File: config.mk
export PLATFORM = ihp-sg13g2
export DESIGN_NAME = ysyx_040729_exe_div_ctrl
export DESIGN_NICKNAME = d
export VERILOG_FILES = /design/src/rtl/ysyx_040729_pkg.sv /design/src/rtl/ysyx_040729_div_step.sv /design/src/rtl/ysyx_040729_exe_div_ctrl.sv
export SDC_FILE = /design/constraint.sdc
export NUM_CORES = 1
export LEC_CHECK = 0
export CELL_PAD_IN_SITES_DETAIL_PLACEMENT = 1
export CELL_PAD_IN_SITES_GLOBAL_PLACEMENT = 1
export CORE_ASPECT_RATIO = 1.4
export CORE_MARGIN = 20
export CORE_UTILIZATION = 53
export CTS_CLUSTER_DIAMETER = 50
export CTS_CLUSTER_SIZE = 8
export DETAILED_ROUTE_END_ITERATION = 8
export DONT_BUFFER_PORTS = 1
export PLACE_DENSITY = 0.93
export SLEW_MARGIN = 25
export SYNTH_ARGS = -nofsm -noshare
export SYNTH_HDL_FRONTEND = slang
export SYNTH_HIERARCHICAL = 1
export SYNTH_SLANG_ARGS = --single-unit
File: constraint.sdc
create_clock -name clock -period 6.56 [get_ports clock]
set_input_delay 0.328 -clock clock [delete_from_list [all_inputs] [get_ports clock]]
set_output_delay 0.328 -clock clock [all_outputs]
set_load 0.1 [all_outputs]
File: src/rtl/ysyx_040729_pkg.sv
// Shared definitions for the EXE-stage integer divider: opcode encodings and
// controller state encodings.
package ysyx_040729_pkg;

    localparam logic [1:0] DIV_OP_DIV  = 2'b00;
    localparam logic [1:0] DIV_OP_DIVU = 2'b01;
    localparam logic [1:0] DIV_OP_REM  = 2'b10;
    localparam logic [1:0] DIV_OP_REMU = 2'b11;

    typedef enum logic [1:0] {
        S_IDLE = 2'd0,
        S_CALC = 2'd1,
        S_DONE = 2'd2
    } div_state_e;

endpackage

File: src/rtl/ysyx_040729_div_step.sv
// One restoring shift-subtract iteration: shifts {rem,quo} left by one and
// subtracts the divisor magnitude from the partial remainder when it fits.
module ysyx_040729_div_step
    import ysyx_040729_pkg::*;
#(
    parameter int XLEN = 64
) (
    input  logic [XLEN-1:0] rem_i,
    input  logic [XLEN-1:0] quo_i,
    input  logic [XLEN-1:0] dvs_i,
    output logic [XLEN-1:0] rem_o,
    output logic [XLEN-1:0] quo_o
);

    // The shifted remainder can reach 2*|divisor|-1, so it needs one extra bit;
    // the borrow out of the widened subtraction doubles as the "does not fit" flag.
    logic [XLEN:0] rem_sh;
    logic [XLEN:0] diff;
    logic          take;

    assign rem_sh = {rem_i, quo_i[XLEN-1]};
    assign diff   = rem_sh - {1'b0, dvs_i};
    assign take   = ~diff[XLEN];
    assign rem_o  = take ? diff[XLEN-1:0] : rem_sh[XLEN-1:0];
    assign quo_o  = {quo_i[XLEN-2:0], take};

endmodule

File: src/rtl/ysyx_040729_exe_div_ctrl.sv
// Sequencing controller for the EXE-stage radix-2 restoring divider
// (RV64M DIV/DIVU/REM/REMU and *W variants), one quotient bit per cycle.
module ysyx_040729_exe_div_ctrl
    import ysyx_040729_pkg::*;
#(
    parameter int XLEN  = 64,
    parameter int CNT_W = 7
) (
    input  logic            clock,
    input  logic            reset,
    input  logic            in_valid_i,
    output logic            in_ready_o,
    input  logic [1:0]      op_i,
    input  logic            word_i,
    input  logic [XLEN-1:0] dividend_i,
    input  logic [XLEN-1:0] divisor_i,
    input  logic            flush_i,
    output logic            out_valid_o,
    input  logic            out_ready_i,
    output logic [XLEN-1:0] result_o,
    output logic            busy_o
);

    function automatic logic [XLEN-1:0] sext32(input logic [XLEN-1:0] v);
        return {{(XLEN-32){v[31]}}, v[31:0]};
    endfunction

    function automatic logic [XLEN-1:0] word_ext(input logic [XLEN-1:0] v,
                                                 input logic word, input logic sgn);
        if (!word) return v;
        return sgn ? sext32(v) : {{(XLEN-32){1'b0}}, v[31:0]};
    endfunction

    function automatic logic [XLEN-1:0] cond_neg(input logic [XLEN-1:0] v, input logic neg);
        return neg ? -v : v;
    endfunction

    function automatic logic [XLEN-1:0] fix_result(input logic [XLEN-1:0] q,
                                                   input logic [XLEN-1:0] r,
                                                   input logic neg_q, input logic neg_r,
                                                   input logic is_rem, input logic word);
        logic [XLEN-1:0] res;
        res = is_rem ? cond_neg(r, neg_r) : cond_neg(q, neg_q);
        return word ? sext32(res) : res;
    endfunction

    div_state_e      state_q, state_d;
    logic [CNT_W-1:0] cnt_q, cnt_d;
    logic [XLEN-1:0] rem_q, rem_d;
    logic [XLEN-1:0] quo_q, quo_d;
    logic [XLEN-1:0] dvs_q, dvs_d;
    logic [XLEN-1:0] result_q, result_d;
    logic            negq_q, negq_d;
    logic            negr_q, negr_d;
    logic            isrem_q, isrem_d;
    logic            word_q, word_d;

    // Operand preparation for the request currently on the input port
    logic            sgn_in;
    logic            isrem_in;
    logic [XLEN-1:0] a_ext, b_ext;
    logic            sa, sb;
    logic [XLEN-1:0] abs_a, abs_b;
    logic [XLEN-1:0] min_val;
    logic            div0, ovf;
    logic [XLEN-1:0] special_res;
    logic            accept;

    assign sgn_in   = (op_i == DIV_OP_DIV) || (op_i == DIV_OP_REM);
    assign isrem_in = (op_i == DIV_OP_REM) || (op_i == DIV_OP_REMU);
    assign a_ext    = word_ext(dividend_i, word_i, sgn_in);
    assign b_ext    = word_ext(divisor_i, word_i, sgn_in);
    assign sa       = sgn_in & a_ext[XLEN-1];
    assign sb       = sgn_in & b_ext[XLEN-1];
    assign abs_a    = cond_neg(a_ext, sa);
    assign abs_b    = cond_neg(b_ext, sb);
    assign min_val  = word_i ? {{(XLEN-31){1'b1}}, 31'b0} : {1'b1, {(XLEN-1){1'b0}}};
    assign div0     = (b_ext == '0);
    assign ovf      = sgn_in && (a_ext == min_val) && (b_ext == '1);

    always_comb begin
        special_res = '0;
        if (div0) begin
            special_res = isrem_in ? a_ext : '1;
        end else if (ovf) begin
            special_res = isrem_in ? '0 : a_ext;
        end
        if (word_i) begin
            special_res = sext32(special_res);
        end
    end

    logic [XLEN-1:0] step_rem, step_quo;
    logic [CNT_W-1:0] last_cnt;

    ysyx_040729_div_step #(.XLEN(XLEN)) u_step (
        .rem_i (rem_q),
        .quo_i (quo_q),
        .dvs_i (dvs_q),
        .rem_o (step_rem),
        .quo_o (step_quo)
    );

    assign last_cnt = word_q ? CNT_W'(31) : CNT_W'(XLEN-1);
    assign accept   = in_valid_i && in_ready_o && !flush_i;

    always_comb begin
        state_d  = state_q;
        cnt_d    = cnt_q;
        rem_d    = rem_q;
        quo_d    = quo_q;
        dvs_d    = dvs_q;
        result_d = result_q;
        negq_d   = negq_q;
        negr_d   = negr_q;
        isrem_d  = isrem_q;
        word_d   = word_q;

        case (state_q)
            S_IDLE: begin
                if (accept) begin
                    word_d  = word_i;
                    isrem_d = isrem_in;
                    negq_d  = sa ^ sb;
                    negr_d  = sa;
                    dvs_d   = abs_b;
                    rem_d   = '0;
                    cnt_d   = '0;
                    // *W dividends start in the upper half so 32 shifts consume them fully
                    quo_d   = word_i ? {abs_a[31:0], {(XLEN-32){1'b0}}} : abs_a;
                    if (div0 || ovf) begin
                        result_d = special_res;
                        state_d  = S_DONE;
                    end else begin
                        state_d  = S_CALC;
                    end
                end
            end
            S_CALC: begin
                rem_d = step_rem;
                quo_d = step_quo;
                cnt_d = cnt_q + CNT_W'(1);
                if (cnt_q == last_cnt) begin
                    result_d = fix_result(step_quo, step_rem, negq_q, negr_q, isrem_q, word_q);
                    state_d  = S_DONE;
                end
            end
            S_DONE: begin
                if (out_ready_i) begin
                    state_d = S_IDLE;
                end
            end
            default: state_d = S_IDLE;
        endcase

        if (flush_i) begin
            state_d = S_IDLE;
        end
    end

    always_ff @(posedge clock) begin
        if (reset) begin
            state_q  <= S_IDLE;
            cnt_q    <= '0;
            rem_q    <= '0;
            quo_q    <= '0;
            dvs_q    <= '0;
            result_q <= '0;
            negq_q   <= 1'b0;
            negr_q   <= 1'b0;
            isrem_q  <= 1'b0;
            word_q   <= 1'b0;
        end else begin
            state_q  <= state_d;
            cnt_q    <= cnt_d;
            rem_q    <= rem_d;
            quo_q    <= quo_d;
            dvs_q    <= dvs_d;
            result_q <= result_d;
            negq_q   <= negq_d;
            negr_q   <= negr_d;
            isrem_q  <= isrem_d;
            word_q   <= word_d;
        end
    end

    assign in_ready_o  = (state_q == S_IDLE);
    assign out_valid_o = (state_q == S_DONE);
    assign busy_o      = (state_q != S_IDLE);
    assign result_o    = result_q;

endmodule
File: ihp-sg13g2_excerpts/config.mk
# Excerpt of ihp-sg13g2/config.mk
# A value set with ?= is a default, which the design's own settings replace.
export DONT_USE_CELLS += \
sg13g2_lgcp_1 \
sg13g2_sighold \
sg13g2_slgcp_1 \
sg13g2_dfrbp_2
export IO_PLACER_V ?= Metal2
export IO_PLACER_H ?= Metal3
export MIN_ROUTING_LAYER    ?= Metal2
export MAX_ROUTING_LAYER    ?= Metal5
File: ihp-sg13g2_excerpts/tech.lef
# Excerpt of ihp-sg13g2/lef/sg13g2_tech.lef
LAYER Metal1
  TYPE ROUTING ;
  DIRECTION HORIZONTAL ;
  PITCH 0.42 ;
  WIDTH 0.16 ;
END Metal1
LAYER Metal2
  TYPE ROUTING ;
  DIRECTION VERTICAL ;
  PITCH 0.48 ;
  WIDTH 0.20 ;
END Metal2
LAYER Metal3
  TYPE ROUTING ;
  DIRECTION HORIZONTAL ;
  PITCH 0.42 ;
  WIDTH 0.20 ;
END Metal3
LAYER Metal4
  TYPE ROUTING ;
  DIRECTION VERTICAL ;
  PITCH 0.48 ;
  WIDTH 0.20 ;
END Metal4
LAYER Metal5
  TYPE ROUTING ;
  DIRECTION HORIZONTAL ;
  PITCH 0.42 ;
  WIDTH 0.20 ;
END Metal5
# Excerpt of ihp-sg13g2/lef/sg13g2_stdcell.lef
SITE CoreSite
  CLASS CORE ;
  SIZE 0.48 BY 3.78 ;
END CoreSite
File: ihp-sg13g2_excerpts/setRC.tcl
# Excerpt of ihp-sg13g2/setRC.tcl
# Resistance in kohm and capacitance in pF, per um of wire. Final timing uses extracted values instead.
set_layer_rc -layer Metal2 -resistance 2.53519E-03 -capacitance 1.69121E-04
set_layer_rc -layer Metal3 -resistance 1.54329E-03 -capacitance 1.82832E-04
set_layer_rc -layer Metal4 -resistance 6.31424E-04 -capacitance 1.66454E-04
set_layer_rc -layer Metal5 -resistance 6.84051E-04 -capacitance 8.57431E-05
set_wire_rc -signal -resistance 2.07259E-03 -capacitance 1.73072E-04
set_wire_rc -clock -resistance 2.48603E-03 -capacitance 1.44812E-04
File: ihp-sg13g2_excerpts/cells.lib
/* Excerpt of the cell library that the flow read, with its values unchanged. It holds, for a
   selection of cell families, the type with the most total area after synthesis (run 1). Some cells
   of the worst setup path after synthesis (run 1) are included. Delay tables are given for some
   arcs of that path. Further tables are examples, with their first few index points only. Other
   cells, attributes and tables are omitted. */
/* ihp-sg13g2/lib/sg13g2_stdcell_typ_1p20V_25C.lib */
library (sg13g2_stdcell_typ_1p20V_25C) {
  delay_model : table_lookup;
  capacitive_load_unit (1,pf);
  leakage_power_unit : "1pW";
  time_unit : "1ns";
  voltage_unit : "1V";
  nom_temperature : 25;
  nom_voltage : 1.2;
  operating_conditions (sg13g2_stdcell_typ_1p20V_25C) {
    process : 1;
    temperature : 25;
    voltage : 1.2;
  }
  lu_table_template (TIMING_DELAY_7x7ds1) {
    variable_1 : input_net_transition;
    variable_2 : total_output_net_capacitance;
  }
  power_lut_template (passive_POWER_7x1ds1) {
    variable_1 : input_transition_time;
  }
  cell (sg13g2_buf_1) {
    area : 7.2576;
    cell_leakage_power : 110.317;
    pin (X) {
      direction : "output";
      function : "A";
      max_capacitance : 0.3;
    }
    pin (A) {
      direction : "input";
      capacitance : 0.00226339;
    }
  }
  cell (sg13g2_dfrbpq_1) {
    area : 48.9888;
    cell_leakage_power : 510.516;
    pin (Q) {
      direction : "output";
      function : "IQ";
      max_capacitance : 0.3;
    }
    pin (CLK) {
      direction : "input";
      capacitance : 0.00276968;
      internal_power () {
        rise_power (passive_POWER_7x1ds1) {
          index_1 ("0.0186, 0.0966");
          values ( \
            "0.0110468, 0.0106605" \
          );
        }
      }
    }
    pin (D) {
      direction : "input";
      capacitance : 0.00141962;
    }
    pin (RESET_B) {
      direction : "input";
      capacitance : 0.00508666;
    }
    ff (IQ,IQN) {
      clear : "RESET_B'";
      clocked_on : "CLK";
      next_state : "D";
    }
  }
  cell (sg13g2_nand4_1) {
    area : 10.8864;
    pin (Y) {
      direction : "output";
      function : "!(A*B*C*D)";
      max_capacitance : 0.3;
      timing () {
        related_pin : "A";
        timing_sense : negative_unate;
        timing_type : combinational;
        cell_rise (TIMING_DELAY_7x7ds1) {
          index_1 ("0.0186, 0.0966, 0.174, 0.3294, 0.6408, 1.263, 2.5074");
          index_2 ("0.001, 0.0234, 0.039, 0.0648, 0.108, 0.18, 0.3");
          values ( \
            "0.0272544, 0.0907524, 0.133989, 0.205571, 0.324984, 0.524647, 0.856507", \
            "0.0525253, 0.133998, 0.17854, 0.250373, 0.369852, 0.569288, 0.901467", \
            "0.0650716, 0.168484, 0.217994, 0.292364, 0.412489, 0.611684, 0.943915", \
            "0.0814472, 0.222153, 0.284059, 0.370227, 0.497999, 0.699821, 1.03207", \
            "0.0997191, 0.299722, 0.383367, 0.49595, 0.649433, 0.870393, 1.21101", \
            "0.115788, 0.398111, 0.518628, 0.67223, 0.877459, 1.15124, 1.53689", \
            "0.120122, 0.51377, 0.687656, 0.911749, 1.19725, 1.56992, 2.06166" \
          );
        }
      }
    }
    pin (A) {
      direction : "input";
      capacitance : 0.00287103;
    }
    pin (B) {
      direction : "input";
      capacitance : 0.00301034;
    }
    pin (C) {
      direction : "input";
      capacitance : 0.00302907;
    }
    pin (D) {
      direction : "input";
      capacitance : 0.00299934;
    }
  }
  cell (sg13g2_nor2_1) {
    area : 7.2576;
    cell_leakage_power : 82.9235;
    pin (Y) {
      direction : "output";
      function : "!(A+B)";
      max_capacitance : 0.3;
    }
    pin (A) {
      direction : "input";
      capacitance : 0.00304068;
    }
    pin (B) {
      direction : "input";
      capacitance : 0.00291906;
    }
  }
  cell (sg13g2_o21ai_1) {
    area : 9.072;
    cell_leakage_power : 126.64;
    pin (Y) {
      direction : "output";
      function : "!((A1+A2)*B1)";
      max_capacitance : 0.3;
    }
    pin (A1) {
      direction : "input";
      capacitance : 0.00337155;
    }
    pin (A2) {
      direction : "input";
      capacitance : 0.0033406;
    }
    pin (B1) {
      direction : "input";
      capacitance : 0.00320963;
    }
  }
  cell (sg13g2_or4_1) {
    area : 14.5152;
    pin (X) {
      direction : "output";
      function : "(A+B+C+D)";
      max_capacitance : 0.3;
      timing () {
        related_pin : "B";
        timing_sense : positive_unate;
        timing_type : combinational;
        cell_fall (TIMING_DELAY_7x7ds1) {
          index_1 ("0.0186, 0.0966, 0.174, 0.3294, 0.6408, 1.263, 2.5074");
          index_2 ("0.001, 0.0234, 0.039, 0.0648, 0.108, 0.18, 0.3");
          values ( \
            "0.181325, 0.268258, 0.309495, 0.371542, 0.469797, 0.630878, 0.897487", \
            "0.207851, 0.294941, 0.336359, 0.39829, 0.496781, 0.65741, 0.924235", \
            "0.227657, 0.315357, 0.35701, 0.419156, 0.517663, 0.678368, 0.945088", \
            "0.258387, 0.349032, 0.391333, 0.45422, 0.553224, 0.714335, 0.981001", \
            "0.302247, 0.398725, 0.442148, 0.507058, 0.606433, 0.768389, 1.03559", \
            "0.357029, 0.466293, 0.512459, 0.57855, 0.680087, 0.842298, 1.10993", \
            "0.432133, 0.563084, 0.615348, 0.686853, 0.790873, 0.955316, 1.22272" \
          );
        }
      }
    }
    pin (A) {
      direction : "input";
      capacitance : 0.00258785;
    }
    pin (B) {
      direction : "input";
      capacitance : 0.00249715;
    }
    pin (C) {
      direction : "input";
      capacitance : 0.00246439;
    }
    pin (D) {
      direction : "input";
      capacitance : 0.00238229;
    }
  }
  cell (sg13g2_xnor2_1) {
    area : 14.5152;
    cell_leakage_power : 194.767;
    pin (Y) {
      direction : "output";
      function : "!(A^B)";
      max_capacitance : 0.3;
    }
    pin (A) {
      direction : "input";
      capacitance : 0.00562179;
    }
    pin (B) {
      direction : "input";
      capacitance : 0.00508831;
    }
  }
}
### Use of the excerpt's cells after synthesis (run 1)

Instances and area:

| library cell | number | total area (um^2) |
|---|---|---|
| dfrbpq_1 | 269 | 13178.0 |
| o21ai_1 | 402 | 3646.9 |
| xnor2_1 | 248 | 3599.8 |
| nor2_1 | 435 | 3157.1 |
| buf_1 | 408 | 2961.1 |
| nand4_1 | 57 | 620.5 |
| or4_1 | 28 | 406.4 |
| types not in the excerpt (31) | 1982 | 20319.4 |
| total | 3829 | 47889.2 |

### Slew, load and delay along the worst setup path after synthesis (run 1)

No wires, ideal clock.

| start of the path | value |
|---|---|
| path kind | register to register |
| launch clock arrival | 0.0000 ns |

Arcs:

| library cell | pins | edges | input transition (ns) | fanout | load (pF) | cell delay (ns) |
|---|---|---|---|---|---|---|
| dfrbpq_1 | CLK to Q | rise to fall | 0.0000 | 5 | 0.0164 | 0.1830 |
| nand2b_2 | A_N to Y | fall to fall | 0.0587 | 3 | 0.0093 | 0.1226 |
| a221oi_1 | B2 to Y | fall to rise | 0.0484 | 2 | 0.0062 | 0.1644 |
| nand2_1 | B to Y | rise to fall | 0.1466 | 1 | 0.0030 | 0.0793 |
| a221oi_1 | A1 to Y | fall to rise | 0.0448 | 2 | 0.0079 | 0.1786 |
| a21o_1 | A1 to X | rise to rise | 0.1680 | 4 | 0.0168 | 0.1908 |
| nand2_2 | A to Y | rise to fall | 0.0832 | 2 | 0.0059 | 0.0576 |
| a22oi_1 | B2 to Y | fall to rise | 0.0417 | 2 | 0.0082 | 0.1005 |
| nand2_2 | A to Y | rise to fall | 0.1087 | 4 | 0.0135 | 0.0847 |
| or4_1 | B to X | fall to fall | 0.0663 | 2 | 0.0058 | 0.2161 |
| a21o_1 | A1 to X | fall to fall | 0.0510 | 1 | 0.0028 | 0.1095 |
| a221oi_1 | C1 to Y | fall to rise | 0.0271 | 2 | 0.0056 | 0.0982 |
| [7 not listed] | -- | -- | -- | -- | -- | -- |
| buf_2 | A to X | fall to fall | 0.0412 | 4 | 0.0144 | 0.0897 |
| or4_1 | A to X | fall to fall | 0.0358 | 1 | 0.0022 | 0.1969 |
| buf_1 | A to X | fall to fall | 0.0399 | 3 | 0.0115 | 0.0877 |
| or4_1 | B to X | fall to fall | 0.0455 | 1 | 0.0025 | 0.1962 |
| or3_1 | B to X | fall to fall | 0.0405 | 1 | 0.0022 | 0.1402 |
| buf_1 | A to X | fall to fall | 0.0325 | 2 | 0.0080 | 0.0760 |
| buf_2 | A to X | fall to fall | 0.0352 | 10 | 0.0316 | 0.1100 |
| or4_1 | D to X | fall to fall | 0.0602 | 1 | 0.0028 | 0.1616 |
| nand4_1 | A to Y | fall to rise | 0.0416 | 1 | 0.0029 | 0.0406 |
| a221oi_1 | B1 to Y | rise to fall | 0.0418 | 1 | 0.0030 | 0.0636 |
| a221oi_1 | A2 to Y | fall to rise | 0.0847 | 1 | 0.0030 | 0.1621 |
| nor2_1 | B to Y | rise to fall | 0.1081 | 1 | 0.0014 | 0.0464 |

| at the end point | value |
|---|---|
| data arrival time | 3.6418 ns |
| data required time | 6.4380 ns |
| slack | 2.7963 ns |

==> results of run 1 <==
==> final cells by class <==
class / instances / area, um2 / area share [%]
multi-input combinational: 2886 / 29200 / 59.4
clock buffer: 55 / 2390 / 4.86
timing repair buffer: 240 / 1750 / 3.57
tie: 269 / 1950 / 3.97
inverter: 111 / 604 / 1.23
sequential: 269 / 13200 / 26.8
clock inverter: 14 / 98.0 / 0.199
==> cells by family (layout without fill, tap and decap cells) <==
group / after synthesis / after routing / share of synthesized area [%]
and+or+nand+nor: 1539 / 1539 / 29.0
DFF: 269 / 269 / 27.5
buffers and inverters: 673 / 420 / 11.6
muxes: 19 / 19 / 0.720
other: 1 / 269 / 0.0152
xor gates and xnor gates: 349 / 349 / 10.6
AOI/OAI and AO/OA: 979 / 979 / 20.6
==> sequential cells by signal, summed over array words and instances, names as in the netlist <==
name and flops:
cnt_q 7, dvs_q 64, isrem_q 1, negq_q 1, negr_q 1, quo_q 64
rem_q 64, result_o 64, state_q 2, word_q 1
==> worst paths after layout <==
path         slack [ns]              startpoint  cells after the start                         to
min reg2reg        0.33  dvs_q[54]$_SDFFE_PP0P_                      2     dvs_q[54]$_SDFFE_PP0P_
min                0.15                   reset                      1     dvs_q[27]$_SDFFE_PP0P_
max                0.97  quo_q[63]$_SDFFE_PP0P_                     27  result_o[60]$_SDFFE_PP0P_
max reg2reg        0.97  quo_q[63]$_SDFFE_PP0P_                     27  result_o[60]$_SDFFE_PP0P_
==> cells in the mapped netlist (51+ instances only) <==
| library cell | n |
|---|---|
| o21ai_1 | 402 |
| a22oi_1 | 146 |
| xnor2_1 | 248 |
| buf_1 | 408 |
| inv_1 | 111 |
| nand4_1 | 57 |
| a21oi_1 | 281 |
| a221oi_1 | 97 |
| nor2b_1 | 80 |
| nand3_1 | 65 |
| nor4_1 | 51 |
| nand2b_1 | 110 |
| nor3_1 | 123 |
| nand2_1 | 300 |
| xor2_1 | 101 |
| dfrbpq_1 | 269 |
| or2_1 | 66 |
| a21o_1 | 51 |
| buf_2 | 92 |
| nor2_1 | 435 |
==> metal layers <==
| layer | vias up | global-route usage [%] |
|---|---|---|
| Metal1 | 12900 | - |
| Metal2 | 13400 | 38.9 |
| Metal5 | - | 0.0595 |
| Metal4 | 54 | 2.80 |
| Metal3 | 1791 | 22.3 |
==> cell usage in the layout, fill, tap and decap left out, types with 2 or more instances in the layout <==
master | synthesis | routed
nor3_1 | 123 | 123
or2_1 | 66 | 66
or3_1 | 22 | 22
dfrbpq_1 | 269 | 269
or4_1 | 28 | 28
inv_1 | 111 | 117
nor2b_1 | 80 | 80
a22oi_1 | 146 | 146
a21oi_2 | 2 | 2
nor2_1 | 435 | 435
nand4_1 | 57 | 57
and4_1 | 13 | 13
mux2_1 | 19 | 19
inv_4 | 0 | 2
a21oi_1 | 281 | 281
a21o_1 | 51 | 51
xor2_1 | 101 | 101
inv_2 | 0 | 6
and3_2 | 2 | 2
buf_1 | 408 | 238
buf_8 | 24 | 5
nand2b_1 | 110 | 110
nor4_1 | 51 | 51
and3_1 | 19 | 19
nand3b_1 | 35 | 35
tiehi | 1 | 269
a221oi_1 | 97 | 97
nor3_2 | 12 | 12
xnor2_1 | 248 | 248
nor2_2 | 5 | 5
nand2_1 | 300 | 300
o21ai_1 | 402 | 402
nor4_2 | 29 | 29
nand2_2 | 44 | 44
and2_1 | 42 | 42
nand3_1 | 65 | 65
buf_16 | 1 | 50
==> per-stage QoR <==
step / instances / utilization (%) / hold WS, ns / total power [mW]
after floorplan: 4097 / - / 0.260 / 3.00
after global placement: 3774 / 52.3 / 0.295 / 3.11
after detailed placement: 3774 / 52.3 / 0.315 / 3.13
after CTS: 3843 / 55.1 / 0.0523 / 4.89
after global routing: 3844 / 55.1 / 0.109 / 5.05
final: 3844 / 55.1 / 0.147 / 4.92
==> power groups by stage <==
stage                     Clock [mW]  Sequential [mW]  Combinational, mW
after CTS                       1.76             2.42              0.706
after detailed placement           0             2.44              0.689
final                           1.77             2.43              0.728
after global placement             0             2.44              0.671
after floorplan                    0             2.39              0.612
after global routing            1.83             2.43              0.790
==> critical path, delay by kind of cell, from the launching register on <==
family,cells,cell delay (ns)
buf+inv,4,0.88
simple gates,10,1.86
compound gates,10,1.60
flops,1,0.25
xor+xnor,3,0.84
==> impl_metrics.env, run 1 <==
export IMPL_outcome="complete, no violations"
export IMPL_worstPathRequired_ns=6.71
export IMPL_wl_um=141000
export IMPL_cts_tree="built"
export IMPL_io_pins=203
export IMPL_critPathArrivalTime_ns=5.73
export IMPL_pwr_share_clk_pct=35.9
export IMPL_die_h_um=396
export IMPL_vias_per_cell=7.32
export IMPL_chipWidth_um=294
export IMPL_p_sw_share_pct=24.0
export IMPL_maxSlewViolCount=0
export IMPL_yosys_warnings=4
export IMPL_hold_buffers=0
export IMPL_power_switching_mw=1.18
export IMPL_finalWorstSetupSlack_ns=0.972
export IMPL_powerDensity_nw_per_um2=100
export IMPL_clk_pin_slew_ns=0.03
export IMPL_ctsResizeCount=0
export IMPL_netlist_cell_type_count=38
export IMPL_syn_avg_cell_area_um2=12.5
export IMPL_cts_setup_buffers=0
export IMPL_root_buffer="buf_16"
export IMPL_worstSetupPathType="reg2reg"
export IMPL_n_fill_cell=6581
export IMPL_ir_drop_uv=3170
export IMPL_ys_ff_latch=269
export IMPL_maxCapViolCount=0
export IMPL_io_buffers=0
export IMPL_start_util_pct=53.8
export IMPL_wl_metal3_um=57900
export IMPL_wl_metal2_um=66100
export IMPL_design_area_um2=49100
export IMPL_grt_pass1_vias=26900
export IMPL_hold_class="in2reg"
export IMPL_power_frac_comb_pct=14.8
export IMPL_drc=0
export IMPL_period_share_pct=85.2
export IMPL_highest_layer="Metal5"
export IMPL_grt_pass1_wl_um=208000
export IMPL_postRouteAntennaNets=0
export IMPL_startpoint_type="flop"
export IMPL_power_leakage_nw=2270
export IMPL_overflow=0
export IMPL_grt_max_degree=177
export IMPL_h_tree_depth=3
export IMPL_yosys_top_cells_area="dfrbpq_1 (28%), o21ai_1 (7.6%), xnor2_1 (7.5%), nor2_1 (6.6%), buf_1 (6.2%)"
export IMPL_hpwl_um=109000
export IMPL_fp_coreArea_um2=89100
export IMPL_well_tap_count=0
export IMPL_cp_slowest_cell="xor2_1"
export IMPL_intPower_mw=3.74
export IMPL_die_area_um2=116000
export IMPL_drive_gt1_share_pct=4.14
export IMPL_post_drt_wl_per_cell_um=36.7
export IMPL_grt_usage_pct=15.5
export IMPL_ys_seq_area_share_pct=27.5
export IMPL_placed_area_um2=46600
export IMPL_tightest_slew_ns=0.914
export IMPL_fin_nets=3962
export IMPL_cp_max_fo=8
export IMPL_area_growth_pct=2.58
export IMPL_syn_cell_area_um2=47900
export IMPL_place_ws_ns=1.18
export IMPL_clock_fmax_mhz=179
export IMPL_synth_top_cell_area_share_pct=27.5
export IMPL_drt_initial_drc_count=2798
export IMPL_synth_ff_type="dfrbpq_1"
export IMPL_gp_congestion=0.551
export IMPL_setup_viol=0
export IMPL_fin_skew_ns=0.0256
export IMPL_clkLatencyLatePin_ns=0.29
export IMPL_cts_sinks=269
export IMPL_antenna_cells=0
export IMPL_drt_pass1_iter_count=7
export IMPL_end_kind="flop"
export IMPL_cpPeakStageDelay_ns=0.46
export IMPL_p_seq_share_pct=49.3
export IMPL_layout_min_cycle_time_ns=5.59
export IMPL_wl_metal4_um=16500
export IMPL_vias=28200
export IMPL_drv_fanout=0
export IMPL_rows=93
export IMPL_relSlewSlack_pct=63.5
export IMPL_antenna_found_initial=0
export IMPL_cts_made_buffers=49
export IMPL_yosysTopAreaCell="dfrbpq_1"
export IMPL_syn_inst=3829
export IMPL_fin_tns_setup_ns=0
export IMPL_cts_buffer_depth=3
export IMPL_rsz0062_at_grt="false"
export IMPL_hold_viol=0
Power figures use the tool's default switching activity.
==> run 2: changes to the inputs <==
--- a/config.mk
+++ b/config.mk
@@ -9,12 +9,12 @@
 export CELL_PAD_IN_SITES_GLOBAL_PLACEMENT = 1
 export CORE_ASPECT_RATIO = 1.4
 export CORE_MARGIN = 20
-export CORE_UTILIZATION = 53
+export CORE_UTILIZATION = 33
 export CTS_CLUSTER_DIAMETER = 50
 export CTS_CLUSTER_SIZE = 8
 export DETAILED_ROUTE_END_ITERATION = 8
 export DONT_BUFFER_PORTS = 1
-export PLACE_DENSITY = 0.93
+export PLACE_DENSITY = 0.64
 export SLEW_MARGIN = 25
 export SYNTH_ARGS = -nofsm -noshare
 export SYNTH_HDL_FRONTEND = slang
==> run 2 against run 1 <==
Compared with the run above:
- critical path depth is 1 lower
- sequential cell count did not move
- register-to-register slack gained 0.12 ns
- largest power group unchanged
- sequential share of layout area shrank 0.35 points
- worst hold slack got worse by 0.020 ns
- first-iteration DRC count decreased by 34%
==> impl_metrics.env, run 2 (same netlist as run 1, synthesis figures left out) <==
export IMPL_io_pins=203
export IMPL_seq_area_um2=13200
export IMPL_cp_max_fo=8
export IMPL_drive_gt1_share_pct=4.72
export IMPL_crit_path_frequent_cell="a221oi_1"
export IMPL_hold_viol=0
export IMPL_grt_max_degree=177
export IMPL_rows=118
export IMPL_die_area_um2=178000
export IMPL_drc=0
export IMPL_cp_slowest_cell="xor2_1"
export IMPL_clkLatencyLatePin_ns=0.31
export IMPL_vias_per_cell=6.95
export IMPL_tightest_slew_ns=0.927
export IMPL_cts_buffer_depth=3
export IMPL_p_sw_share_pct=23.8
export IMPL_grt_pass1_vias=26700
export IMPL_cts_sinks=269
export IMPL_area_growth_pct=3.94
export IMPL_startpoint_type="flop"
export IMPL_root_buffer="buf_16"
export IMPL_pwr_share_clk_pct=40.7
export IMPL_hold_class="in2reg"
export IMPL_antenna_cells=0
export IMPL_maxSlewViolCount=0
export IMPL_worstSetupPathType="reg2reg"
export IMPL_die_h_um=491
export IMPL_cts_tree="built"
export IMPL_antenna_found_initial=0
export IMPL_gp_congestion=0.524
export IMPL_end_kind="flop"
export IMPL_io_buffers=0
export IMPL_multi_input_area_um2=29200
export IMPL_start_util_pct=33.4
export IMPL_final_common_cell="nor2_1"
export IMPL_ir_drop_uv=4200
export IMPL_intPower_mw=4.05
export IMPL_setup_viol=0
export IMPL_layout_common_cells="nor2_1 (435), o21ai_1 (402), nand2_1 (300)"
export IMPL_clk_pin_slew_ns=0.03
export IMPL_cpPeakStageDelay_ns=0.47
export IMPL_rsz0062_at_grt="false"
export IMPL_vias=26800
export IMPL_outcome="complete, no violations"
export IMPL_clock_fmax_mhz=183
export IMPL_hpwl_um=124000
export IMPL_relSlewSlack_pct=63.0
export IMPL_layout_min_cycle_time_ns=5.47
export IMPL_overflow=0
export IMPL_fin_nets=3963
export IMPL_fin_skew_ns=0.0149
export IMPL_power_switching_mw=1.26
export IMPL_well_tap_count=0
export IMPL_cts_made_buffers=56
export IMPL_power_frac_comb_pct=13.7
export IMPL_n_fill_cell=10700
export IMPL_grt_usage_pct=10.8
export IMPL_postRouteAntennaNets=0
export IMPL_final_util_pct=34.7
export IMPL_cts_setup_buffers=0
export IMPL_drt_initial_drc_count=1850
export IMPL_p_seq_share_pct=45.6
export IMPL_h_tree_depth=3
export IMPL_worstPathRequired_ns=6.72
export IMPL_critPathArrivalTime_ns=5.63
export IMPL_period_share_pct=83.3
export IMPL_wl_um=151000
export IMPL_powerDensity_nw_per_um2=107
export IMPL_fin_tns_setup_ns=0
export IMPL_drv_fanout=0
export IMPL_grt_pass1_wl_um=216000
export IMPL_fp_coreArea_um2=143000
export IMPL_drt_pass1_iter_count=5
export IMPL_post_drt_wl_per_cell_um=39.0
export IMPL_chipWidth_um=362
export IMPL_ctsResizeCount=0
export IMPL_power_leakage_nw=5700
export IMPL_maxCapViolCount=0
-- run 2: changes by cell type in the layout (fill, tap and decap cells not counted), sizes merged --
cell / before / now
buf: 294 / 302
inv: 125 / 133
-- run 2: cell type report --
| class | instances | area share, % |
|---|---|---|
| clock buffer | 69 | 6.02 |
| clock inverter | 22 | 0.339 |
| inverter | 111 | 1.21 |
| multi-input combinational | 2886 | 58.6 |
| sequential | 269 | 26.5 |
| tie | 269 | 3.92 |
| timing repair buffer | 234 | 3.45 |
-- run 2: critical path: cells and delay by family, from the launching register on --
kind	cells	cell delay, ns
flip-flops	1	0.22
XOR/XNOR	2	0.67
buffers and inverters	2	0.48
AND/OR/NAND/NOR	13	2.24
AO/OA/AOI/OAI	9	1.69
-- run 2: metal layers --
layer   global-route usage, %  vias up  wire length [um]
Metal5                      0        -               157
Metal4                   1.05       18             10200
Metal3                   16.3      942             64200
Metal2                   26.9    12900             76100
Metal1                      -    12900                 -
-- run 2: timing repair --
item                                   in CTS  in global routing
setup endpoints to repair                   0                  0
hold buffers                                0                  1
endpoints found under the hold margin       0                  2
-- run 2: power by group through the flow --
stage               registers [mW]  logic [mW]  clock network (mW)
floorplan                     2.39       0.612                   0
global placement              2.44       0.710                   0
detailed placement            2.44       0.712                   0
CTS                           2.43       0.718                2.16
global route                  2.43       0.800                2.24
finish                        2.42       0.726                2.16
-- run 2: final timing paths --
kind                                              from                   endpoint  slack (ns)  cells past startpoint
worst max-delay path            quo_q[63]$_SDFFE_PP0P_  result_o[63]$_SDFFE_PP0P_        1.09                     26
worst min-delay path                             reset     dvs_q[32]$_SDFFE_PP0P_        0.13                      1
worst max register to register  quo_q[63]$_SDFFE_PP0P_  result_o[63]$_SDFFE_PP0P_        1.09                     26
worst min register to register  dvs_q[56]$_SDFFE_PP0P_     dvs_q[56]$_SDFFE_PP0P_        0.30                      2
-- run 2: through the flow --
step,hold WS [ns],total power [mW],area [um2],setup slack [ns],instances
after floorplan,0.260,3.00,49800,2.80,4097
after global placement,0.297,3.15,46600,1.12,3768
after detailed placement,0.300,3.15,46600,1.03,3768
after CTS,0.0240,5.31,49800,0.994,3859
after global routing,0.0551,5.47,49800,0.529,3860
final,0.127,5.31,49800,1.09,3860
==> run 3: changes to the inputs <==
--- a/config.mk
+++ b/config.mk
@@ -5,6 +5,7 @@
 export SDC_FILE = /design/constraint.sdc
 export NUM_CORES = 1
 export LEC_CHECK = 0
+export ABC_AREA = 1
 export CELL_PAD_IN_SITES_DETAIL_PLACEMENT = 1
 export CELL_PAD_IN_SITES_GLOBAL_PLACEMENT = 1
 export CORE_ASPECT_RATIO = 1.4
@@ -14,7 +15,7 @@
 export CTS_CLUSTER_SIZE = 8
 export DETAILED_ROUTE_END_ITERATION = 8
 export DONT_BUFFER_PORTS = 1
-export PLACE_DENSITY = 0.64
+export PLACE_DENSITY = 0.65
 export SLEW_MARGIN = 25
 export SYNTH_ARGS = -nofsm -noshare
 export SYNTH_HDL_FRONTEND = slang
==> constraint.sdc (replaced) <==
create_clock -name clock -period 5.7 [get_ports clock]
set_input_delay 0.285 -clock clock [delete_from_list [all_inputs] [get_ports clock]]
set_output_delay 0.285 -clock clock [all_outputs]
set_load 0.1 [all_outputs]
==> run 3 against run 2 <==
Compared with the run above:
- die area shrank 5.5%
- register-to-register slack lost 0.84 ns
- cell count grew 11%
- count of clock-buffer cells in the layout grew 14
- design area grew 0.82%
- worst hold slack lost 0.028 ns
- first-iteration DRC count shrank 19%
- area after synthesis shrank 6.1%
- via count shrank 1.7%
- synthesized cell count grew 2.0%
- critical path type unchanged
- critical endpoint is now result_o[43]$_SDFFE_PP0P_
==> impl_metrics.env, run 3 <==
export IMPL_layout_min_cycle_time_ns=5.45
export IMPL_cts_buffer_depth=3
export IMPL_min_to="isrem_q$_SDFFE_PP0P_"
export IMPL_final_common_cell="nand2_1"
export IMPL_relSlewSlack_pct=63.7
export IMPL_placedCellCount=4104
export IMPL_area_growth_pct=11.5
export IMPL_synth_top_cell_area_share_pct=29.3
export IMPL_tightest_slew_ns=0.910
export IMPL_antenna_cells=0
export IMPL_synth_ff_type="dfrbpq_1"
export IMPL_hold_viol=0
export IMPL_vias_per_cell=6.17
export IMPL_root_buffer="buf_16"
export IMPL_hp_start="op_i[1]"
export IMPL_end_kind="flop"
export IMPL_chipWidth_um=352
export IMPL_cp_slowest_cell="dfrbpq_1"
export IMPL_syn_cell_area_um2=45000
export IMPL_clock_fmax_mhz=183
export IMPL_grt_pass1_vias=27000
export IMPL_drv_fanout=0
export IMPL_die_h_um=477
export IMPL_postRouteAntennaNets=0
export IMPL_cpPeakStageDelay_ns=0.19
export IMPL_place_ws_ns=0.00233
export IMPL_hold_class="in2reg"
export IMPL_die_area_um2=168000
export IMPL_h_tree_depth=3
export IMPL_well_tap_count=0
export IMPL_wl_metal4_um=4300
export IMPL_antenna_found_initial=1
export IMPL_grt_pass1_wl_um=199000
export IMPL_critPathTopFamily="simple AND/OR/NAND/NOR gates"
export IMPL_drt_initial_drc_count=1502
export IMPL_ys_seq_area_share_pct=29.3
export IMPL_finalWorstSetupSlack_ns=0.250
export IMPL_crit_buf_inv=23
export IMPL_yosys_warnings=4
export IMPL_yosys_top_cells_area="dfrbpq_1 (29%), nand2_1 (9.2%), a21oi_1 (9.1%), o21ai_1 (9.1%), nor2_1 (6.4%)"
export IMPL_cts_sinks=269
export IMPL_drive_gt1_share_pct=6.46
export IMPL_total_power_mw=6.38
export IMPL_cp_max_fo=4
export IMPL_grt_usage_pct=10.3
export IMPL_critPathArrivalTime_ns=5.62
export IMPL_setup_viol=0
export IMPL_syn_avg_cell_area_um2=11.5
export IMPL_reg2reg_depth=63
export IMPL_startpoint_type="flop"
export IMPL_overflow=0
export IMPL_drc=0
export IMPL_ys_ff_latch=269
export IMPL_rows=114
export IMPL_worstSetupPathType="reg2reg"
export IMPL_cts_tree="built"
export IMPL_gp_congestion=0.516
export IMPL_syn_inst=3906
export IMPL_io_pins=203
export IMPL_fin_skew_ns=0.0129
export IMPL_netlist_cell_type_count=38
export IMPL_clk_pin_slew_ns=0.02
export IMPL_hpwl_um=114000
export IMPL_io_buffers=0
export IMPL_maxSlewViolCount=0
export IMPL_outcome="complete, no violations"
export IMPL_period_share_pct=95.6
export IMPL_vias=26400
export IMPL_powerDensity_nw_per_um2=127
export IMPL_r2r_start="dvs_q[1]$_SDFFE_PP0P_"
export IMPL_r2r_end="result_o[43]$_SDFFE_PP0P_"
export IMPL_yosysTopAreaCell="dfrbpq_1"
export IMPL_fin_nets=4371
export IMPL_maxCapViolCount=0
export IMPL_clkLatencyLatePin_ns=0.30
export IMPL_ir_drop_uv=5350
export IMPL_hold_buffers=0
export IMPL_wl_metal2_um=70000
export IMPL_power_leakage_nw=5040
export IMPL_wl_metal3_um=62900
export IMPL_post_drt_wl_per_cell_um=32.1
export IMPL_crit_path_frequent_cell="buf_1"
export IMPL_worstPathRequired_ns=5.87
export IMPL_fp_coreArea_um2=134000
export IMPL_final_util_pct=37.4
export IMPL_worstHoldPathCells=2
export IMPL_grt_max_degree=112
export IMPL_wl_um=137000
export IMPL_cts_made_buffers=58
export IMPL_cp_startpoint="dvs_q[1]$_SDFFE_PP0P_"
export IMPL_r2r_slack_ns=0.25
export IMPL_yosysMostFrequentCell="nand2_1"
export IMPL_start_util_pct=33.5
export IMPL_final_cells=4274
export IMPL_drt_pass1_iter_count=4
export IMPL_layout_common_cells="nand2_1 (560), o21ai_1 (453), a21oi_1 (448)"
export IMPL_synth_top_cells_by_count="nand2_1 (570), a21oi_1 (453), o21ai_1 (453), inv_1 (428), nor2_1 (396)"
[run 3: changes by cell type in the layout (fill, tap and decap cells not counted), sizes merged, moves of 45 or more]
cell    change
inv       +318
nand2     +284
a21oi     +171
buf       +152
xnor2      -92
a221oi     -88
nand3      +76
xor2       -69
or2        -64
nor4       -51
o21ai      +51
nand2b     -45
[run 3: cell type report]
class | count | area (um2)
clock buffer | 83 | 3530
clock inverter | 16 | 129
fill | 10400 | 84100
inverter | 435 | 2390
multi-input combinational | 2831 | 26200
sequential | 269 | 13200
tie | 269 | 1950
timing repair buffer | 371 | 2820
[run 3: worst max path at each step]
stage                                end  slack [ns]  cells after the start
6_report       result_o[43]$_SDFFE_PP0P_        0.25                     63
3_3_place_gp   result_o[56]$_SDFFE_PP0P_        0.17                     61
3_5_place_dp   result_o[56]$_SDFFE_PP0P_       0.002                     61
4_1_cts        result_o[60]$_SDFFE_PP0P_        0.03                     62
2_1_floorplan  result_o[63]$_SDFFE_PP0P_        1.20                     64
5_1_grt        result_o[57]$_SDFFE_PP0P_       -0.26                     64
[run 3: cells by family after synthesis]
kind of cell | after synthesis | synth area share [%]
xor+xnor | 188 | 6.07
buf+inv | 805 | 12.8
simple gates | 1538 | 28.6
compound gates | 1105 | 23.3
other cells | 1 | 0.0161
flops | 269 | 29.3
[run 3: what timing repair did]
item / 4_1_cts / 5_1_grt
gates resized for setup: 0 / 51
setup endpoints to repair: 2 / 38
setup buffers: 1 / 71
pin swaps: 1 / 26
[run 3: report_power, final]
group / internal (mW) / switching (mW) / total, mW
registers: 2.67 / 0.108 / 2.78
clock network: 1.99 / 0.817 / 2.81
logic: 0.258 / 0.535 / 0.794
total: 4.92 / 1.46 / 6.38
[run 3: layer usage]
layer | GRT usage (%) | vias to the layer above | share of wire, %
Metal1 | - | 13400 | -
Metal2 | 24.6 | 12400 | 51
Metal3 | 17.2 | 514 | 46
Metal4 | 0.101 | 12 | 3.1
Metal5 | 0 | - | 0.064
[run 3: through the flow]
stage | TNS, ns | cell area (um2) | hold slack (ns)
final | 0 | 50200 | 0.0989
after global routing | -4.75 | 50200 | 0.0531
after CTS | 0 | 49400 | 0.0609
after detailed placement | 0 | 45800 | 0.282
after global placement | 0 | 45800 | 0.275
after floorplan | 0 | 46900 | 0.264
